[src/rtl/cordic_vector.sv]
// -----------------------------------------------------------------------------
// cordic_vector
//
// Iterative CORDIC in vectoring mode. It computes atan2(y_in, x_in) and the
// length of the vector (x_in, y_in) using one micro-rotation per clock,
// 16 rotations per result.
//
// Ports
//   clk        in   1   rising-edge clock
//   rst_n      in   1   synchronous, active-low reset
//   x_in       in  18   signed Q2.16 vector X
//   y_in       in  18   signed Q2.16 vector Y
//   start      in   1   request; accepted only in IDLE or DONE
//   angle      out 19   signed Q3.16 atan2(y_in, x_in), range [-pi, +pi]
//   magnitude  out 20   unsigned Q4.16 vector length
//   busy       out  1   computation in progress
//   done       out  1   result valid; held until the next accepted start
//
// Configuration
//   CORDIC_GAIN_COMP_EN  When defined, an extra COMP state scales x by 1/K
//                        (39797 in Q0.16) with half-up rounding, which adds
//                        one cycle of latency. When undefined, magnitude is
//                        the raw CORDIC x, which carries the gain K ~= 1.64676.
//
// Latency: done rises 16 edges after the capture edge (17 with compensation).
// -----------------------------------------------------------------------------
module cordic_vector (
  input  logic               clk,
  input  logic               rst_n,
  input  logic signed [17:0] x_in,
  input  logic signed [17:0] y_in,
  input  logic               start,
  output logic signed [18:0] angle,
  output logic        [19:0] magnitude,
  output logic               busy,
  output logic               done
);

  localparam logic signed [18:0] PI_Q16 = 19'sd205887;
`ifdef CORDIC_GAIN_COMP_EN
  localparam logic [16:0] INV_K_Q16 = 17'd39797;
`endif

  typedef enum logic [1:0] {
    S_IDLE = 2'd0,
    S_ITER = 2'd1,
    S_DONE = 2'd2
`ifdef CORDIC_GAIN_COMP_EN
    , S_COMP = 2'd3
`endif
  } state_e;

  // atan(2^-i) in Q2.16.
  function automatic logic signed [18:0] atan_lut(input logic [3:0] idx);
    case (idx)
      4'd0:    atan_lut = 19'sd51472;
      4'd1:    atan_lut = 19'sd30386;
      4'd2:    atan_lut = 19'sd16055;
      4'd3:    atan_lut = 19'sd8150;
      4'd4:    atan_lut = 19'sd4091;
      4'd5:    atan_lut = 19'sd2047;
      4'd6:    atan_lut = 19'sd1024;
      4'd7:    atan_lut = 19'sd512;
      4'd8:    atan_lut = 19'sd256;
      4'd9:    atan_lut = 19'sd128;
      4'd10:   atan_lut = 19'sd64;
      4'd11:   atan_lut = 19'sd32;
      4'd12:   atan_lut = 19'sd16;
      4'd13:   atan_lut = 19'sd8;
      4'd14:   atan_lut = 19'sd4;
      default: atan_lut = 19'sd2;
    endcase
  endfunction

  state_e             state_q, state_d;
  logic        [3:0]  iter_q, iter_d;
  logic signed [20:0] x_q, x_d;
  logic signed [20:0] y_q, y_d;
  logic signed [18:0] z_q, z_d;
  logic               zero_q, zero_d;
  logic signed [18:0] angle_q, angle_d;
  logic        [19:0] mag_q, mag_d;

  logic signed [20:0] x_ext, y_ext;
  logic signed [20:0] x_sh, y_sh;
  logic signed [20:0] x_rot, y_rot;
  logic signed [18:0] z_rot;
  logic signed [18:0] atan_i;
  logic               last_iter;

  assign angle     = angle_q;
  assign magnitude = mag_q;

  // ---------------------------------------------------------------------------
  // State register
  // ---------------------------------------------------------------------------
  // NOTE: sequential state is written with non-blocking assignments so every
  // register in the design samples the values that existed before the edge.
  always_ff @(posedge clk) begin
    if (!rst_n) state_q <= S_IDLE;
    else        state_q <= state_d;
  end

  // ---------------------------------------------------------------------------
  // Next-state logic
  // ---------------------------------------------------------------------------
  assign last_iter = (iter_q == 4'd15);

  // NOTE: every variable driven in a combinational block gets a default at the
  // top, so no path can leave it unassigned and infer a latch.
  always_comb begin
    state_d = state_q;
    case (state_q)
      S_IDLE, S_DONE: if (start) state_d = S_ITER;
      S_ITER: begin
        if (last_iter) begin
`ifdef CORDIC_GAIN_COMP_EN
          state_d = S_COMP;
`else
          state_d = S_DONE;
`endif
        end
      end
`ifdef CORDIC_GAIN_COMP_EN
      S_COMP:  state_d = S_DONE;
`endif
      default: state_d = S_IDLE;
    endcase
  end

  // ---------------------------------------------------------------------------
  // Output decode (Moore)
  // ---------------------------------------------------------------------------
  always_comb begin
    busy = 1'b0;
    done = 1'b0;
    case (state_q)
      S_ITER: busy = 1'b1;
`ifdef CORDIC_GAIN_COMP_EN
      S_COMP: busy = 1'b1;
`endif
      S_DONE: done = 1'b1;
      default: ;
    endcase
  end

  // ---------------------------------------------------------------------------
  // Datapath
  // ---------------------------------------------------------------------------
  // One micro-rotation. The direction drives y toward zero while z accumulates
  // the angle rotated away, so z converges to the input angle.
  always_comb begin
    x_ext  = {{3{x_in[17]}}, x_in};
    y_ext  = {{3{y_in[17]}}, y_in};
    x_sh   = x_q >>> iter_q;
    y_sh   = y_q >>> iter_q;
    atan_i = atan_lut(iter_q);
    if (!y_q[20]) begin
      x_rot = x_q + y_sh;
      y_rot = y_q - x_sh;
      z_rot = z_q + atan_i;
    end else begin
      x_rot = x_q - y_sh;
      y_rot = y_q + x_sh;
      z_rot = z_q - atan_i;
    end
  end

  always_comb begin
    x_d     = x_q;
    y_d     = y_q;
    z_d     = z_q;
    iter_d  = iter_q;
    zero_d  = zero_q;
    angle_d = angle_q;
    mag_d   = mag_q;
    case (state_q)
      S_IDLE, S_DONE: begin
        if (start) begin
          iter_d = 4'd0;
          // The CORDIC only converges within +/-pi/2, so left-half-plane
          // vectors are mirrored through the origin and z starts at +/-pi.
          zero_d = (x_in == '0) && (y_in == '0);
          if (x_in[17]) begin
            x_d = -x_ext;
            y_d = -y_ext;
            z_d = y_in[17] ? -PI_Q16 : PI_Q16;
          end else begin
            x_d = x_ext;
            y_d = y_ext;
            z_d = '0;
          end
        end
      end
      S_ITER: begin
        x_d    = x_rot;
        y_d    = y_rot;
        z_d    = z_rot;
        iter_d = iter_q + 4'd1;
`ifndef CORDIC_GAIN_COMP_EN
        // A zero vector has no defined angle; the captured flag forces an
        // exact zero result instead of whatever the rotations produced.
        if (last_iter) begin
          angle_d = zero_q ? '0 : z_rot;
          mag_d   = zero_q ? '0 : x_rot[19:0];
        end
`endif
      end
`ifdef CORDIC_GAIN_COMP_EN
      S_COMP: begin
        // x is non-negative after the mirroring, so an unsigned product is
        // safe. Q4.16 * Q0.16 = Q4.32; add half an output LSB, keep [3:-16].
        angle_d = zero_q ? '0 : z_q;
        mag_d   = zero_q ? '0 :
                  20'((({17'd0, x_q} * {21'd0, INV_K_Q16}) + 38'd32768) >> 16);
      end
`endif
      default: ;
    endcase
  end

  always_ff @(posedge clk) begin
    if (!rst_n) begin
      iter_q  <= '0;
      x_q     <= '0;
      y_q     <= '0;
      z_q     <= '0;
      zero_q  <= 1'b0;
      angle_q <= '0;
      mag_q   <= '0;
    end else begin
      iter_q  <= iter_d;
      x_q     <= x_d;
      y_q     <= y_d;
      z_q     <= z_d;
      zero_q  <= zero_d;
      angle_q <= angle_d;
      mag_q   <= mag_d;
    end
  end

endmodule

[config.mk]
export PLATFORM = asap7
export DESIGN_NAME = cordic_vector
export DESIGN_NICKNAME = d
export VERILOG_FILES = /design/src/rtl/cordic_vector.sv
export SDC_FILE = /design/constraint.sdc
export NUM_CORES = 1
export LEC_CHECK = 0
export BUFFER_PORTS_ARGS = -buffer_cell BUFx3_ASAP7_75t_R
export CAP_MARGIN = 30
export CORE_MARGIN = 2
export CORE_UTILIZATION = 25
export CORNER = WC
export CTS_BUF_LIST = BUFx16f_ASAP7_75t_R
export CTS_CLUSTER_DIAMETER = 50
export CTS_CLUSTER_SIZE = 24
export DETAILED_ROUTE_END_ITERATION = 7
export PLACE_DENSITY = 0.49
export SYNTH_ARGS = -nofsm -noshare
export SYNTH_HDL_FRONTEND = slang
export SYNTH_SLANG_ARGS = --single-unit
export TNS_END_PERCENT = 50
[constraint.sdc]
# times in ps, capacitances in fF
create_clock -name clk -period 1710 [get_ports clk]
set_input_delay 342 -clock clk [delete_from_list [all_inputs] [get_ports clk]]
set_output_delay 342 -clock clk [all_outputs]
set_load 5 [all_outputs]
-- After elaboration in Yosys (flattened, before gate mapping)
Memories as Yosys holds them, arrays and structs flattened. A register that Yosys moved wholly into a read port is not among the register bits.
Cells that the tools add are included.
- bits in registers: 107
- latch bits: 0
- bits in writable memories: 0
- bits in read-only memories: 256
- input bits: 39
- output and inout bits: 41
- logic and storage cells: 59
- memories: 1
- memory list (name ; depth ; bits a word ; read ports ; clocked after Yosys merged registers in ; write ports ; line ; RTL):
    (no name shown) ; 16 ; 16 ; 1 ; 1 ; 0 ; 55 ; case (idx)
- add/subtract/negate cells: 9
- multipliers: 0
- divide/modulo/power cells: 0
- order comparisons: 0
- equality and inequality tests: 5
- shift operators: 2
- multiplexer cells: 24
- bitwise gates (word level): 0
- reductions and logical operators: 10
- operators with widths (cell ; count):
    $mux 21 ; 6
    $mux 19 ; 5
    $pmux 21 s2 ; 2
    $add 21x21->21 ; 2
    $neg 18->21 ; 2
    $sshr 21x4->21 ; 2
    $sub 21x21->21 ; 2
    $pmux 19 s2 ; 1
    $logic_not 18->1 ; 2
    $mux 20 ; 1
    $add 19x19->19 ; 1
    $sub 19x19->19 ; 1
    $mux 4 ; 3
    $pmux 4 s2 ; 1
    $reduce_and 2->1 ; 4
    $add 4x1->4 const B ; 1
    $eq 4x4->1 const B ; 1
    $mux 2 ; 2
    $ne 2x2->1 const B ; 2
    $pmux 2 s2 ; 1
    $eq 2x1->1 const B ; 1
    $eq 2x2->1 const B ; 1
    $logic_not 2->1 ; 1
    $mux 1 ; 2
    3 further kinds ; 3

-- Longest topological paths before layout
Gate-level depths: netlist of the first run.
- word-level depth: 6
- gate-level depth with buffers: 24
- mapped depth without buffers: 20

-- Worst setup path before layout of the first run
OpenSTA, ideal clock, no wires.
- path kind: register to register
- start: register y_q[20]
- end: register z_q[17]
- setup time: 30.0 ps
- arrival time: 1207.3 ps
- required time: 1680.0 ps
- path slack: 472.7 ps
- cell stages (with the launch flop): 25
- path buffers: 5
- clock period less this slack: 1237.3 ps
- cells stage by stage: DFFHQNx1 > BUFx2 > BUFx2 > BUFx2 > BUFx2 > BUFx2 > NAND2x1 > XNOR2x2 > FAx1 > INVx1 > FAx1 > AND5x1 > OA33x2 > OA221x2 > AO21x1 > AND5x1 > AO211x2 > MAJx2 > MAJx2 > OA211x2 > OR5x1 > AND4x1 > OR3x1 > OA211x2 > NOR2x1
- word-level cells in the longest chain between the ends: 2
- RTL lines (item ; line ; RTL):
    from (decl) ; 78 ; logic signed [20:0] y_q, y_d;
    from (signal assigned) ; 234 ; y_q <= y_d;
    $mux 19 ; 158 ; if (!y_q[20]) begin
    $pmux 19 s2 ; 177 ; case (state_q)
    to (signal assigned) ; 235 ; z_q <= z_d;
    to (decl) ; 79 ; logic signed [18:0] z_q, z_d;
No other way between the ends.
A chain may end at the register's enable or synchronous reset.

-- Final worst setup path of the first run
- start: register iter_q[0]
- end: register x_q[20]
- word-level cells in the longest chain between the ends: 4
- elaborated cells between the ends (all ways): 5
- those cells by class: 2 x add/sub; 1 x shift; 2 x mux
- RTL lines (item ; line ; RTL):
    from (decl) ; 76 ; logic [3:0] iter_q, iter_d;
    from (signal assigned) ; 232 ; iter_q <= iter_d;
    $sshr 21x4->21 * ; 156 ; y_sh = y_q >>> iter_q;
    $add 21x21->21 or $sub 21x21->21 (tied branches) ; 159, 163 ;
    $mux 21 * ; 158 ;
    $pmux 21 s2 * ; 177 ;
    to (signal assigned) ; 225 ; x_q <= '0;
    to (signal assigned) ; 233 ; x_q <= x_d;
    to (decl) ; 77 ; logic signed [20:0] x_q, x_d;
Mark *: on every way between the ends. The rest lies on a longest branch, timed or not.

==> results.py, run 1 <==
metrics = {
    "worst_setup_path": {
        "path_cells": "INVx2 -> OA211x2 -> OR3x1 -> AND3x1 -> OR4x1 -> OR4x1 -> OR4x1 -> XNOR2x2 -> AOI21x1 -> XNOR2x2 -> OR2x2 -> OR5x1 -> OA211x2 -> AND3x1 -> OR3x1",
        "crit_fanout": 49,
        "worst_ep_arrival_time_ps": 1390,
        "endpoint_kind": "flop",
        "required_ps": 1789,
        "start_kind": "flop",
        "cp_common_cell": "OR4x1",
        "crit_slowest_cell": "DFFHQNx2",
        "critPathKind": "flop to flop",
        "critPathMaxStageDelay_ps": 192,
    },
    "placement": {
        "finalWeightedCongestion": 0.558,
        "dp_hpwl_um": 4570,
        "dp_slack_ps": 423,
        "dp.cells": 2004,
        "io_buffers": 79,
        "place_area_sq_um": 218,
    },
    "layout": {
        "layout-drive-gt1-share": 0.437,
        "final_cell_area_sq_um": 226,
        "final_cells": 2036,
        "fillCellCount": 3790,
        "fin_nets": 1799,
        "area_delta_synth_final_pct": 6.20,
        "antennaDiodeCount": 0,
    },
    "grt": {
        "grt_use_m3": 0.116,
        "m2_usage": 0.158,
        "grt_overflow": 0,
        "grt_pass1_vias": 14800,
        "grt_pass1_wl_um": 8690,
        "grt-busiest-layer": "M2",
        "m4_usage": 0.0166,
        "grt_start_max_net_pins": 72,
        "grt_usage": 0.0626,
    },
    "detailed_routing": {
        "avgViaCountPerCell": 8.29,
        "ant_nets": 0,
        "drtPass1Iterations": 4,
        "wire_per_inst_um": 2.91,
        "drt-m2-wl_um": 2630,
        "drc_errors": 0,
        "via_count": 16900,
        "drt-total-wl_um": 5920,
        "wl_m3_um": 2690,
        "dr_wl_m4_um": 467,
        "drt_iter0_drc": 370,
    },
    "worst_hold_path": {
        "hold_path_class": "flop to flop",
    },
    "power": {
        "p_leak_nw": 2790,
        "peakVddDrop_mv": 0.665,
        "p_per_area_nw_per_um2": 2420,
    },
    "sta": {
        "finalHoldViolCount": 0,
        "setup_ws_ps": 400,
        "rsz0062_at_grt": "no",
        "max_freq_ghz": 0.763,
        "setup_viol": 0,
        "worst-slew-pin-transition_ps": 260,
        "relSlewSlack": 0.187,
        "finClkSkew_ps": 14.2,
        "slew_viol_final": 0,
        "min_period_ps": 1310,
        "setup-tns-final_ps": 0,
        "finalCritPeriodShare": 0.766,
    },
    "synth": {
        "synth_area_sq_um": 213,
        "synth.distinct_cells": 46,
        "yosys.area.top_type": "DFFHQNx1",
        "synth_seq_cells": 123,
        "netlist.area_leader.share": 0.169,
        "postSynthCellCount": 1782,
        "synth_area_leaders": "DFFHQNx1, XNOR2x2, OA21x2, OA211x2, AND2x2",
        "avgSynthCellArea_sq_um": 0.119,
        "ys_warn_count": 1,
        "postSynth.asyncResetShare": 0,
        "ys_seq_area_frac": 0.169,
        "syn-num-nets": 1826,
        "synthFlopType": "DFFHQNx1",
    },
    "floorplanning": {
        "ios": 80,
        "die-area_sq_um": 1100,
        "die_w_um": 33.2,
        "die_h_um": 33.2,
        "coreArea_sq_um": 841,
        "rows": 107,
        "start_util": 0.253,
    },
    "clocking": {
        "cts.hold.buffers_added": 0,
        "cts_tree": "done",
        "h-tree-depth": 4,
        "post_cts_resized": 0,
        "cts_buffers": 17,
        "cts.sinks": 123,
        "clock_tree.buffer_depth": 2,
        "insertion_delay_ps": 92,
        "clk_pin_slew_ps": 19,
        "cts_setup_buffers": 0,
        "cts.root.buffer_cell": "BUFx16f",
    },
    "status": {
        "outcome": "finished, final reports clean",
    },
    "flow_run": {
        "cap_violations": 0,
    },
}
power by group:
group | internal, W | total (W) | leakage (nW) | switching (W)
logic | 0.000182 | 0.000352 | 2300 | 0.000168
registers | 0.0000798 | 0.0000946 | 335 | 0.0000145
clock network | 0.0000630 | 0.000101 | 155 | 0.0000382
total | 0.000324 | 0.000547 | 2790 | 0.000220
Yosys cell counts (all sizes together) (51+ instances only):
library cell	count
AND2	125
AND3	60
AO21	116
AOI21	51
BUF	141
DFFHQN	123
INV	125
NAND2	100
NOR2	60
OA21	123
OA211	102
OR3	111
XNOR2	149
stage by stage:
step	hold slack, ps	power, W	util
6_report	102	0.000547	0.269
2_1_floorplan	99.3	0.000411	-
5_1_grt	105	0.000569	0.269
3_5_place_dp	102	0.000446	0.259
3_3_place_gp	100	0.000445	0.259
4_1_cts	102	0.000549	0.269
registers in the layout, summed over array words and instances, names as in the netlist:
signal and flops:
magnitude 20, angle 19, iter_q 4, y_q 21
z_q 19, atan_i 16, x_q 21, zero_q 1
state_q 2
area by class of cell:
type | count | area [sq um] | share of cell area
Multi-Input combinational cell | 1393 | 160 | 0.709
Clock inverter | 13 | 2.08 | 0.00923
Clock buffer | 19 | 6.09 | 0.0270
Timing Repair Buffer | 95 | 8.22 | 0.0364
Inverter | 125 | 5.58 | 0.0247
Tap cell | 268 | 7.81 | 0.0346
Sequential cell | 123 | 36.0 | 0.159
final timing paths:
check        cells after the start  slack (ps)                  startpoint                         end
min reg2reg                      2         102  magnitude[18]$_SDFFE_PN0P_  magnitude[18]$_SDFFE_PN0P_
max                             15         400      iter_q[0]$_SDFFE_PN0P_        x_q[20]$_SDFFE_PN0P_
min                              2         102  magnitude[18]$_SDFFE_PN0P_  magnitude[18]$_SDFFE_PN0P_
max reg2reg                     15         400      iter_q[0]$_SDFFE_PN0P_        x_q[20]$_SDFFE_PN0P_
cells by family (layout without fill, tap and decap cells):
kind of cell | after synthesis | count (layout) | synth area share
compound gates | 591 | 591 | 0.340
simple gates | 598 | 598 | 0.262
xor+xnor | 175 | 175 | 0.132
flops | 123 | 123 | 0.169
buf+inv | 266 | 252 | 0.0785
fa+ha+maj | 29 | 29 | 0.0196
worst max-delay path: cells and delay by family, from the launching register on:
| kind | cells | cell delay, ps |
|---|---|---|
| compound gates | 3 | 196 |
| xor+xnor | 2 | 120 |
| buf+inv | 1 | 150 |
| simple gates | 9 | 620 |
| flops | 1 | 192 |
layer usage:
metal | part of all wire | vias up
M7 | 0 | -
M6 | 0 | 0
M5 | 0.023 | 0
M4 | 0.079 | 72
M3 | 0.45 | 825
M2 | 0.44 | 9613
M1 | - | 6363
placed cells by master (no fill, tap or decap), types with 34 or more instances in the layout:
| cell | Yosys | layout |
|---|---|---|
| INVx1 | 124 | 120 |
| NAND2x1 | 100 | 100 |
| BUFx3 | 8 | 81 |
| OR3x1 | 111 | 111 |
| AND2x2 | 125 | 125 |
| XNOR2x2 | 147 | 147 |
| OR4x1 | 34 | 34 |
| DFFHQNx1 | 123 | 118 |
| OAI22x1 | 35 | 35 |
| AO221x1 | 35 | 35 |
| AND3x1 | 60 | 60 |
| NOR2x1 | 60 | 60 |
| OR2x2 | 41 | 41 |
| OA211x2 | 102 | 102 |
| AOI21x1 | 51 | 51 |
| OA21x2 | 123 | 123 |
| AO21x1 | 116 | 116 |
(Power assumes the default switching activity.)
==> run 2, diff against run 1 <==
PLACE_DENSITY = 0.5   (was 0.49)
clock period = 1110 ps   (was 1710 ps; I/O delays follow)
==> results.py, run 2 (synthesis gave the netlist of run 1 again) <==
metrics = {
    "status": {
        "outcome": "finished, final reports clean",
    },
    "layout": {
        "final_common_cell": "XNOR2x2",
        "ff_latch_area_sq_um": 36.0,
        "final_cell_mix": "XNOR2x2, AND2x2, OA21x2",
        "final_cells": 2056,
        "layout-drive-gt1-share": 0.445,
        "antennaDiodeCount": 0,
        "multi_input_area_sq_um": 160,
        "final_cell_area_sq_um": 227,
        "area_delta_synth_final_pct": 6.82,
        "fillCellCount": 3804,
        "fin_nets": 1820,
    },
    "worst_hold_path": {
        "hold_path_class": "flop to flop",
    },
    "power": {
        "internal_power_w": 0.000501,
        "peakVddDrop_mv": 1.15,
        "swShare": 0.402,
        "p_per_area_nw_per_um2": 3700,
        "switchingPower_w": 0.000338,
        "clockPowerShare": 0.182,
        "power_w": 0.000842,
        "pwr-share-seq": 0.168,
        "p_leak_nw": 2830,
        "power_frac_comb": 0.649,
    },
    "clocking": {
        "clk_pin_slew_ps": 18,
        "cts.hold.buffers_added": 0,
        "cts.sinks": 123,
        "clock_tree.buffer_depth": 2,
        "h-tree-depth": 4,
        "cts.root.buffer_cell": "BUFx16f",
        "cts_setup_buffers": 0,
        "cts_tree": "done",
        "insertion_delay_ps": 92,
        "cts_buffers": 17,
        "post_cts_resized": 0,
    },
    "detailed_routing": {
        "drt-total-wl_um": 5890,
        "avgViaCountPerCell": 8.24,
        "wire_per_inst_um": 2.87,
        "drt_iter0_drc": 468,
        "dr_wl_m4_um": 463,
        "drtPass1Iterations": 4,
        "wl_m3_um": 2660,
        "ant_nets": 0,
        "drt-m2-wl_um": 2610,
        "via_count": 16900,
        "drc_errors": 0,
    },
    "worst_setup_path": {
        "path_cells": "BUFx2 -> INVx2 -> AO21x1 -> XNOR2x2 -> FAx1 -> AND5x1 -> OA33x2 -> OA221x2 -> AO21x1 -> AND5x1 -> AO211x2 -> MAJx2 -> MAJx2 -> OA211x2 -> OR5x1 -> AND4x1 -> OR3x1 -> OA211x2 -> NOR2x1",
        "critPathKind": "flop to flop",
        "worst_ep_arrival_time_ps": 1121,
        "critPathMaxStageDelay_ps": 96,
        "start_kind": "flop",
        "crit_fanout": 15,
        "crit_slowest_cell": "DFFHQNx3",
        "required_ps": 1168,
        "endpoint_kind": "flop",
    },
    "grt": {
        "grt_pass1_vias": 14700,
        "grt_pass1_wl_um": 8600,
        "grt_start_max_net_pins": 54,
        "grt_usage": 0.0622,
        "grt_overflow": 0,
    },
    "floorplanning": {
        "start_util": 0.253,
        "coreArea_sq_um": 841,
        "ios": 80,
        "die_h_um": 33.2,
        "rows": 107,
        "die_w_um": 33.2,
        "die-area_sq_um": 1100,
    },
    "sta": {
        "finClkSkew_ps": 11.9,
        "finalHoldViolCount": 0,
        "finalCritPeriodShare": 0.958,
        "setup-tns-final_ps": 0,
        "worst-slew-pin-transition_ps": 251,
        "max_freq_ghz": 0.941,
        "relSlewSlack": 0.214,
        "setup_viol": 0,
        "rsz0062_at_grt": "no",
        "min_period_ps": 1063,
        "slew_viol_final": 0,
    },
    "placement": {
        "dp.cells": 2025,
        "finalWeightedCongestion": 0.565,
        "place_area_sq_um": 220,
        "dp_hpwl_um": 4550,
        "io_buffers": 79,
    },
    "flow_run": {
        "cap_violations": 0,
    },
}
==> run 2: changes by cell type in the layout (fill, tap and decap cells not counted), sizes merged <==
cell     change
CKINVDC      -2
BUF         +21
INV          +1
==> run 2: layer usage <==
metal | share of wire | global-route usage | vias to the layer above
M5 | 0.026 | 0.0161 | 2
M6 | 0 | 0 | 0
M7 | 0 | 0 | -
M1 | - | - | 6404
M4 | 0.079 | 0.0166 | 95
M2 | 0.44 | 0.155 | 9579
M3 | 0.45 | 0.115 | 865
==> run 2: power groups by stage <==
stage | logic, W | registers [W] | clock network [W]
after floorplan | 0.000498 | 0.000137 | 0
after global placement | 0.000542 | 0.000145 | 0
after detailed placement | 0.000544 | 0.000144 | 0
after CTS | 0.000546 | 0.000142 | 0.000155
after global routing | 0.000571 | 0.000143 | 0.000160
final | 0.000546 | 0.000142 | 0.000153
==> run 2: layout make-up <==
type	count	area share
Clock buffer	19	0.0268
Clock inverter	12	0.00629
Inverter	125	0.0245
Multi-Input combinational cell	1393	0.705
Sequential cell	123	0.158
Tap cell	268	0.0344
Timing Repair Buffer	116	0.0446
==> run 2: final timing paths <==
path                         start                    end  slack, ps  cells after the start
max           y_q[20]$_SDFFE_PN0P_   z_q[17]$_SDFFE_PN0P_         47                     19
min          angle[1]$_SDFFE_PN0P_  angle[1]$_SDFFE_PN0P_        104                      2
max reg2reg   y_q[20]$_SDFFE_PN0P_   z_q[17]$_SDFFE_PN0P_         47                     19
min reg2reg  angle[1]$_SDFFE_PN0P_  angle[1]$_SDFFE_PN0P_        104                      2
==> run 2: worst max-delay path: cells and delay by family (launching register included) <==
kind            cells  cell delay [ps]
fa+ha+maj           3              160
simple gates        6              264
flops               1               96
compound gates      7              357
buf+inv             2              103
xor+xnor            1               52
==> run 2: per-stage QoR <==
stage	setup WS [ps]	hold WS (ps)	utilization
after floorplan	-1.03	99.3	-
after detailed placement	54.8	103	0.261
after global placement	65.6	102	0.261
final	47.1	104	0.270
after CTS	53.3	104	0.270
after global routing	20.4	107	0.270
==> run 3, diff against run 2 <==
PLACE_DENSITY = unset   (was 0.5)
PLACE_DENSITY_LB_ADDON = 0.15   (was unset)
==> results.py, run 3 (synthesis gave the netlist of run 1 again) <==
metrics = {
    "layout": {
        "area_delta_synth_final_pct": 7.75,
        "antennaDiodeCount": 0,
        "fillCellCount": 3921,
        "fin_nets": 1820,
        "layout-drive-gt1-share": 0.445,
        "final_cell_mix": "XNOR2x2, AND2x2, OA21x2",
        "final_common_cell": "XNOR2x2",
    },
    "power": {
        "clockPowerShare": 0.196,
        "swShare": 0.405,
        "pwr-share-seq": 0.164,
        "switchingPower_w": 0.000349,
        "power_w": 0.000860,
        "peakVddDrop_mv": 1.23,
        "internal_power_w": 0.000509,
        "power_frac_comb": 0.640,
        "p_leak_nw": 2850,
        "p_per_area_nw_per_um2": 3750,
    },
    "worst_setup_path": {
        "crit_fanout": 32,
        "crit_slowest_cell": "DFFHQNx3",
        "worst_ep_arrival_time_ps": 1152,
        "required_ps": 1183,
        "start_kind": "flop",
        "endpoint_kind": "flop",
        "path_cells": "BUFx6f -> BUFx6f -> NAND2x1 -> OA211x2 -> OR3x1 -> OA211x2 -> OR4x1 -> OR4x1 -> OR4x1 -> AO21x1 -> AO33x2 -> AO33x2 -> AO31x2 -> AO21x1 -> OA21x2 -> AND2x2 -> OR3x1",
        "critPathMaxStageDelay_ps": 100,
        "cp_common_cell": "OR4x1",
        "critPathKind": "flop to flop",
    },
    "grt": {
        "grt_pass1_vias": 14900,
        "grt_start_max_net_pins": 54,
        "grt_pass1_wl_um": 9080,
        "grt_usage": 0.0665,
        "grt_overflow": 0,
    },
    "sta": {
        "timing.hold.ws_ps": 101,
        "finalHoldViolCount": 0,
        "setup-tns-final_ps": 0,
        "finalCritPeriodShare": 0.972,
        "rsz0062_at_grt": "no",
        "setup_viol": 0,
        "relSlewSlack": 0.213,
        "worst-slew-pin-transition_ps": 252,
        "max_freq_ghz": 0.927,
        "slew_viol_final": 0,
        "finClkSkew_ps": 13.8,
        "min_period_ps": 1079,
    },
    "floorplanning": {
        "die_h_um": 33.2,
        "rows": 107,
        "die_w_um": 33.2,
        "die-area_sq_um": 1100,
        "ios": 80,
        "coreArea_sq_um": 841,
        "start_util": 0.253,
    },
    "clocking": {
        "cts_buffers": 17,
        "insertion_delay_ps": 93,
        "cts_tree": "done",
        "cts.root.buffer_cell": "BUFx16f",
        "cts.sinks": 123,
        "h-tree-depth": 4,
        "cts_setup_buffers": 0,
        "cts.hold.buffers_added": 0,
        "post_cts_resized": 0,
        "clk_pin_slew_ps": 19,
        "clock_tree.buffer_depth": 2,
    },
    "worst_hold_path": {
        "hold_path_class": "flop to flop",
    },
    "placement": {
        "io_buffers": 79,
        "finalWeightedCongestion": 0.564,
        "dp_hpwl_um": 4860,
    },
    "flow_run": {
        "cap_violations": 0,
    },
    "detailed_routing": {
        "drt-total-wl_um": 6280,
        "drc_errors": 0,
        "dr_wl_m4_um": 397,
        "wl_m3_um": 2840,
        "ant_nets": 0,
        "wire_per_inst_um": 3.05,
        "avgViaCountPerCell": 8.20,
        "drtPass1Iterations": 5,
        "drt_iter0_drc": 452,
        "via_count": 16900,
        "drt-m2-wl_um": 2960,
    },
    "status": {
        "outcome": "finished, final reports clean",
    },
}
==> run 3: stage by stage <==
stage / cells / instance area [sq um] / setup WS [ps] / util
after floorplan: 1782 / 214 / -1.03 / -
after global placement: 2025 / 220 / 40.5 / 0.261
after detailed placement: 2025 / 220 / 46.4 / 0.261
after CTS: 2057 / 229 / 36.4 / 0.273
after global routing: 2057 / 229 / 2.32 / 0.273
final: 2057 / 229 / 31.3 / 0.273
==> run 3: area by class of cell <==
type,instances,area [sq um],share of cell area
clock buffer,20,6.42,0.0280
clock inverter,12,3.05,0.0133
inverter,125,5.58,0.0244
multi-input combinational,1393,160,0.699
sequential,123,36.0,0.157
tap,268,7.81,0.0341
timing repair buffer,116,10.2,0.0444
==> run 3: path summary, 6_finish.rpt <==
path / from / end / slack [ps] / depth (start not counted)
setup / recovery: iter_q[1]$_SDFFE_PN0P_ / y_q[20]$_SDFFE_PN0P_ / 31 / 17
hold / removal: angle[16]$_SDFFE_PN0P_ / angle[16]$_SDFFE_PN0P_ / 101 / 2
setup reg to reg: iter_q[1]$_SDFFE_PN0P_ / y_q[20]$_SDFFE_PN0P_ / 31 / 17
hold reg to reg: angle[16]$_SDFFE_PN0P_ / angle[16]$_SDFFE_PN0P_ / 101 / 2
==> run 3: critical path, delay by kind of cell, from the launching register on <==
kind	cells	cell delay, ps
buf+inv	2	115
flops	1	100
compound gates	8	422
simple gates	7	407
==> run 3: power groups by stage <==
stage | clock, W | combinational (W) | sequential [W]
floorplan | 0 | 0.000498 | 0.000137
detailed placement | 0 | 0.000552 | 0.000144
global route | 0.000175 | 0.000578 | 0.000143
finish | 0.000168 | 0.000551 | 0.000141
global placement | 0 | 0.000551 | 0.000144
CTS | 0.000171 | 0.000554 | 0.000141
==> run 3: layer usage <==
| layer | up-vias | track usage |
|---|---|---|
| M3 | 687 | 0.124 |
| M5 | 2 | 0.0113 |
| M4 | 60 | 0.0179 |
| M6 | 0 | 0 |
| M1 | 6404 | - |
| M7 | - | 0 |
| M2 | 9722 | 0.170 |
